==> config.mk <==
export PLATFORM = ihp-sg13g2
export DESIGN_NAME = const_div_seq
export DESIGN_NICKNAME = d
export VERILOG_FILES = /design/src/rtl/const_div_seq.sv
export SDC_FILE = /design/constraint.sdc
export NUM_CORES = 1
export LEC_CHECK = 0
export BUFFER_PORTS_ARGS = -buffer_cell sg13g2_buf_1
export CAP_MARGIN = 15
export CORE_ASPECT_RATIO = 1.5
export CORE_UTILIZATION = 45
export DETAILED_ROUTE_END_ITERATION = 8
export PLACE_DENSITY = 0.79
export SLEW_MARGIN = 20
export SYNTH_ARGS = -nofsm -noshare
export SYNTH_HDL_FRONTEND = slang
export SYNTH_SLANG_ARGS = --single-unit
==> constraint.sdc <==
create_clock -name clk -period 3.4 [get_ports clk]
set_input_delay 0.34 -clock clk [delete_from_list [all_inputs] [get_ports clk]]
set_output_delay 0.34 -clock clk [all_outputs]
set_load 0.005 [all_outputs]
==> src/rtl/const_div_seq.sv <==
`default_nettype none
// ============================================================================
// Module   : const_div_seq
// Brief    : Sequential unsigned divider by a compile-time constant D.
//            Retires C dividend bits per cycle, MSB first, with the radix-2^C
//            remainder recurrence. Valid/ready handshake on both sides.
//            Optional macro CDIV_REM_EN exposes the registered remainder on
//            out_remainder; without it the remainder stays internal.
// Revision : 1.0 - initial release
// ============================================================================
module const_div_seq #(
    parameter int N     = 60,
    parameter int D     = 47,
    parameter int C     = 6,
    parameter int RW    = $clog2(D),
    parameter int STEPS = N / C
) (
    input  logic          clk,
    input  logic          rst_n,
    input  logic          in_valid,
    output logic          in_ready,
    input  logic [N-1:0]  in_dividend,
    output logic          out_valid,
    input  logic          out_ready,
    output logic [N-1:0]  out_quotient,
`ifdef CDIV_REM_EN
    output logic [RW-1:0] out_remainder,
`endif
    output logic          busy
);

    // Elaboration-time sanity checks on the configuration.
    if ((N % C) != 0) begin : g_bad_width
        $error("const_div_seq: N must be a multiple of C");
    end
    if ((D < 2) || (D >= (1 << C))) begin : g_bad_divisor
        $error("const_div_seq: D must satisfy 2 <= D < 2^C");
    end

    localparam int             c_cw   = (STEPS > 1) ? $clog2(STEPS) : 1;
    localparam int             c_vw   = RW + C;
    localparam logic [c_vw-1:0] c_d    = c_vw'(D);
    localparam logic [c_cw-1:0] c_last = c_cw'(STEPS - 1);

    typedef enum logic [1:0] {
        S_IDLE = 2'd0,
        S_RUN  = 2'd1,
        S_DONE = 2'd2
    } state_t;

    state_t          r_state;
    logic [N-1:0]    r_shift;
    logic [RW-1:0]   r_rem;
    logic [c_cw-1:0] r_cnt;
    logic [N-1:0]    r_quo;
    logic            r_in_ready;
    logic            r_out_valid;
    logic            r_busy;
`ifdef CDIV_REM_EN
    logic [RW-1:0]   r_rem_out;
`endif

    logic [c_vw-1:0] w_v;
    logic [C-1:0]    w_qk;
    logic [RW-1:0]   w_rk;
    logic [N-1:0]    w_shift_next;

    // Partial value for this step: running remainder followed by the next chunk.
    assign w_v = {r_rem, r_shift[N-1 -: C]};

    // One chunk stage: v / D and v mod D as a fixed compare-subtract chain
    // against the constant multiples D*2^k; it collapses to constant logic
    // and fits in one cycle because v < D*2^C keeps the quotient in C bits.
    always_comb begin
        logic [c_vw-1:0] rem;
        rem  = w_v;
        w_qk = '0;
        for (int k = C - 1; k >= 0; k--) begin
            if (rem >= (c_d << k)) begin
                w_qk[k] = 1'b1;
                rem     = rem - (c_d << k);
            end
        end
        w_rk = rem[RW-1:0];
    end

    // Quotient digit enters at the LSB end as the dividend leaves the MSB end.
    assign w_shift_next = (r_shift << C) | N'(w_qk);

    // Control FSM, datapath registers and registered handshake outputs.
    always_ff @(posedge clk or negedge rst_n) begin
        if (!rst_n) begin
            r_state     <= S_IDLE;
            r_shift     <= '0;
            r_rem       <= '0;
            r_cnt       <= '0;
            r_quo       <= '0;
            r_in_ready  <= 1'b1;
            r_out_valid <= 1'b0;
            r_busy      <= 1'b0;
`ifdef CDIV_REM_EN
            r_rem_out   <= '0;
`endif
        end else begin
            case (r_state)
                S_IDLE: begin
                    if (in_valid) begin
                        r_shift    <= in_dividend;
                        r_rem      <= '0;
                        r_cnt      <= '0;
                        r_state    <= S_RUN;
                        r_in_ready <= 1'b0;
                        r_busy     <= 1'b1;
                    end
                end
                S_RUN: begin
                    r_shift <= w_shift_next;
                    r_rem   <= w_rk;
                    r_cnt   <= r_cnt + 1'b1;
                    if (r_cnt == c_last) begin
                        // Result registers are only written here, so they hold
                        // steady through any number of DONE stall cycles.
                        r_quo       <= w_shift_next;
`ifdef CDIV_REM_EN
                        r_rem_out   <= w_rk;
`endif
                        r_state     <= S_DONE;
                        r_out_valid <= 1'b1;
                    end
                end
                S_DONE: begin
                    if (out_ready) begin
                        r_state     <= S_IDLE;
                        r_out_valid <= 1'b0;
                        r_in_ready  <= 1'b1;
                        r_busy      <= 1'b0;
                    end
                end
                default: begin
                    r_state     <= S_IDLE;
                    r_in_ready  <= 1'b1;
                    r_out_valid <= 1'b0;
                    r_busy      <= 1'b0;
                end
            endcase
        end
    end

    assign in_ready     = r_in_ready;
    assign out_valid    = r_out_valid;
    assign busy         = r_busy;
    assign out_quotient = r_quo;
`ifdef CDIV_REM_EN
    assign out_remainder = r_rem_out;
`endif

endmodule
`default_nettype wire

==> metrics.txt <==
synthesized flop and latch total between 100 and 150; DRT antenna net count 0; Clk Latency, worst-skew pair 0.37 ns; maximum fanout along the worst path 7; Seq/Total Area, Yosys 0.493; share of cells above drive strength 1 0.0716; clock-pin slew on the worst setup and hold paths around 0.030 ns; Root Driver buf_8; worst setup margin roughly 0.18 ns; DRC violations left 0; via count around 6,900; simple-gate area share of the yosys netlist 0.183; Via density between 6 and 7; # port buffers ~130; synthesis-to-finish area growth 19.4%; CP arrival 3.46 ns; violated checks max-fanout violations; initial antenna violation count 0; crit path kind reg -> reg; final instance area between 0.015 and 0.02 mm²; main combinational cell family by area after synthesis simple AND/OR/NAND/NOR gates; wire per inst 28.4 µm; pin count of the biggest net entering global routing 17; worst endpoint required time 3.63 ns; max-fanout violation count 1; total global-route track usage 0.0897; Tapcells 0; chip height 246 µm; first-pass GRT wire length 44.9 mm; I/O pins 127; initial detailed-routing violation count ~570; Compound-Gate Fraction of Synth Area 0.169; CORE AREA 0.0292 mm²; die area 0.0433 mm²; Synth Net Count between 800 and 900; clock tree buffer depth 3; GRT overflow 0; setup TNS 0 ns; Worst-Margin Slew 0.351 ns; Tmin final between 3 and 4 ns; DRT Pass-1 Iters 5; pre-CTS setup slack 0.205 ns; final net count around 1,100; Clock Sinks around 140; relative slew slack 0.860; Fin. Hold Viols 0; Post-DP HPWL 22.6 mm; Placer Congestion between 0.5 and 0.6; critical path endpoint category flip-flop; synth unique cells 37; total CTS buffers 49; final WL approximately 29 mm; Max-Cap Viols 0; CTS HTree Levels 5; final setup fails 0; # fillers 1,569; FP Rows 55; mux contribution to synthesized area 0.0911; final period utilization 0.948; CTS Hold Bufs 0; outcome finished with violations; CP startpoint kind flip-flop; XOR/XNOR Fraction of Synth Area 0.0108; Placed Instance Area 0.0144 mm²; synth warn 1; Clock Skews between 0.015 and 0.02 ns; Cell Area, Synth 0.0134 mm²; Hold/Removal Path Class in -> reg; Post-Syn Instances 803; final core utilization 0.547; TritonCTS clock tree done; initial core utilization 0.459; vias in the first global route 6,543; Fmax roughly 310 MHz; Slew Limit Fails 0; antenna cell count 0; syn_area_per_cell between 15 and 20 µm²; die width about 180 µm
==> synthesized netlist by cell type <==
cell type | n | area (µm²)
inv_1 | 21 | 114
a22oi_1 | 21 | 228
and4_1 | 8 | 116
nor3_2 | 2 | 32.7
nor4_1 | 1 | 10.9
xnor2_1 | 9 | 131
nand3b_1 | 1 | 12.7
and2_1 | 55 | 499
a221oi_1 | 13 | 189
or4_1 | 7 | 102
nand3_1 | 21 | 191
buf_2 | 11 | 99.8
nor3_1 | 15 | 136
xor2_1 | 1 | 14.5
nand2b_1 | 6 | 54.4
nor2b_2 | 1 | 12.7
nor2_2 | 1 | 10.9
nor2b_1 | 3 | 27.2
nand2b_2 | 1 | 14.5
a21o_1 | 11 | 140
buf_4 | 4 | 58.1
and3_1 | 5 | 63.5
mux2_2 | 3 | 59.9
o21ai_1 | 104 | 943
a21oi_2 | 4 | 58.1
buf_1 | 43 | 312
dfrbpq_1 | 135 | 6610
a21oi_1 | 78 | 708
nand2_2 | 3 | 32.7
or3_1 | 7 | 88.9
nor2_1 | 43 | 312
or3_2 | 1 | 14.5
nand4_1 | 8 | 87.1
or2_1 | 5 | 45.4
mux2_1 | 64 | 1160
nand2_1 | 82 | 595
buf_8 | 5 | 118
==> layer usage <==
metal,global-route usage,routed length (µm),up-vias
Metal4,0.00246,1740,0
Metal1,-,-,3371
Metal3,0.123,11500,290
Metal2,0.247,15700,3219
Metal5,0,0,-
==> repair_timing <==
action                                  CTS  global route
setup buffers                             0             7
gates resized for setup                   0             0
endpoints found under the setup margin    0             6
==> logic make-up after synthesis <==
kind of cell,Yosys count
AOI/OAI and AO/OA,231
xor gates and xnor gates,10
buffers and inverters,84
DFF,135
muxes,67
and+or+nand+nor,276
==> final timing paths <==
kind | start | endpoint | slack, ns | depth (start not counted)
worst min-delay path | in_dividend[28] | r_shift[28] | 0.22 | 4
max in group asynchronous | rst_n | out_quotient[2] | 2.15 | 5
worst max-delay path | r_rem[5] | r_rem[2] | 0.18 | 18
min in group asynchronous | rst_n | out_quotient[35] | 0.24 | 1
worst max register to register | r_rem[5] | r_rem[2] | 0.18 | 18
worst min register to register | out_quotient[3] | out_quotient[3] | 0.28 | 2
==> critical path: stages, from the launching register on <==
cell and delay [ns]:
dfrbpq_1 0.25, buf_2 0.15, nor2_1 0.08, o21ai_1 0.20
a22oi_1 0.20, nor2_2 0.11, buf_1 0.22, mux2_2 0.26
o21ai_1 0.17, a21oi_1 0.27, or4_1 0.25, a22oi_1 0.09
or4_1 0.16, nor2_1 0.06, a21oi_1 0.10, nand2_2 0.11
a221oi_1 0.21, or4_1 0.16, nand3_1 0.07
==> stage by stage <==
| stage | hold WS, ns | std cells |
|---|---|---|
| 2_1_floorplan | 0.270 | 803 |
| 3_3_place_gp | 0.275 | 957 |
| 3_5_place_dp | 0.278 | 957 |
| 4_1_cts | 0.180 | 1013 |
| 5_1_grt | 0.195 | 1020 |
| 6_report | 0.216 | 1020 |
==> state kept, by name (all words and copies together), names as in the netlist <==
signal	cells
r_state	2
out_valid	1
in_ready	1
out_quotient	60
r_rem	6
r_cnt	4
r_shift	60
busy	1
==> area by class of cell <==
class / instances / area, µm² / share of cell area
sequential: 135 / 6610 / 0.413
multi-input combinational: 584 / 6090 / 0.381
timing repair buffer: 224 / 1650 / 0.103
clock buffer: 49 / 1500 / 0.0940
inverter: 21 / 114 / 0.00714
clock inverter: 7 / 38.1 / 0.00238
==> placed cells by master (no fill, tap or decap), drive strengths merged, types with 9 or more instances in the layout <==
cell,n
buf,273
nor3,17
a21oi,82
dfrbpq,135
nand3,21
a21o,11
and2,55
o21ai,104
inv,28
xnor2,9
nor2,44
mux2,67
a22oi,21
nand2,85
a221oi,13
Power is not shown: default switching activity piles up to over one toggle a cycle in this logic, so the estimate is an artifact.
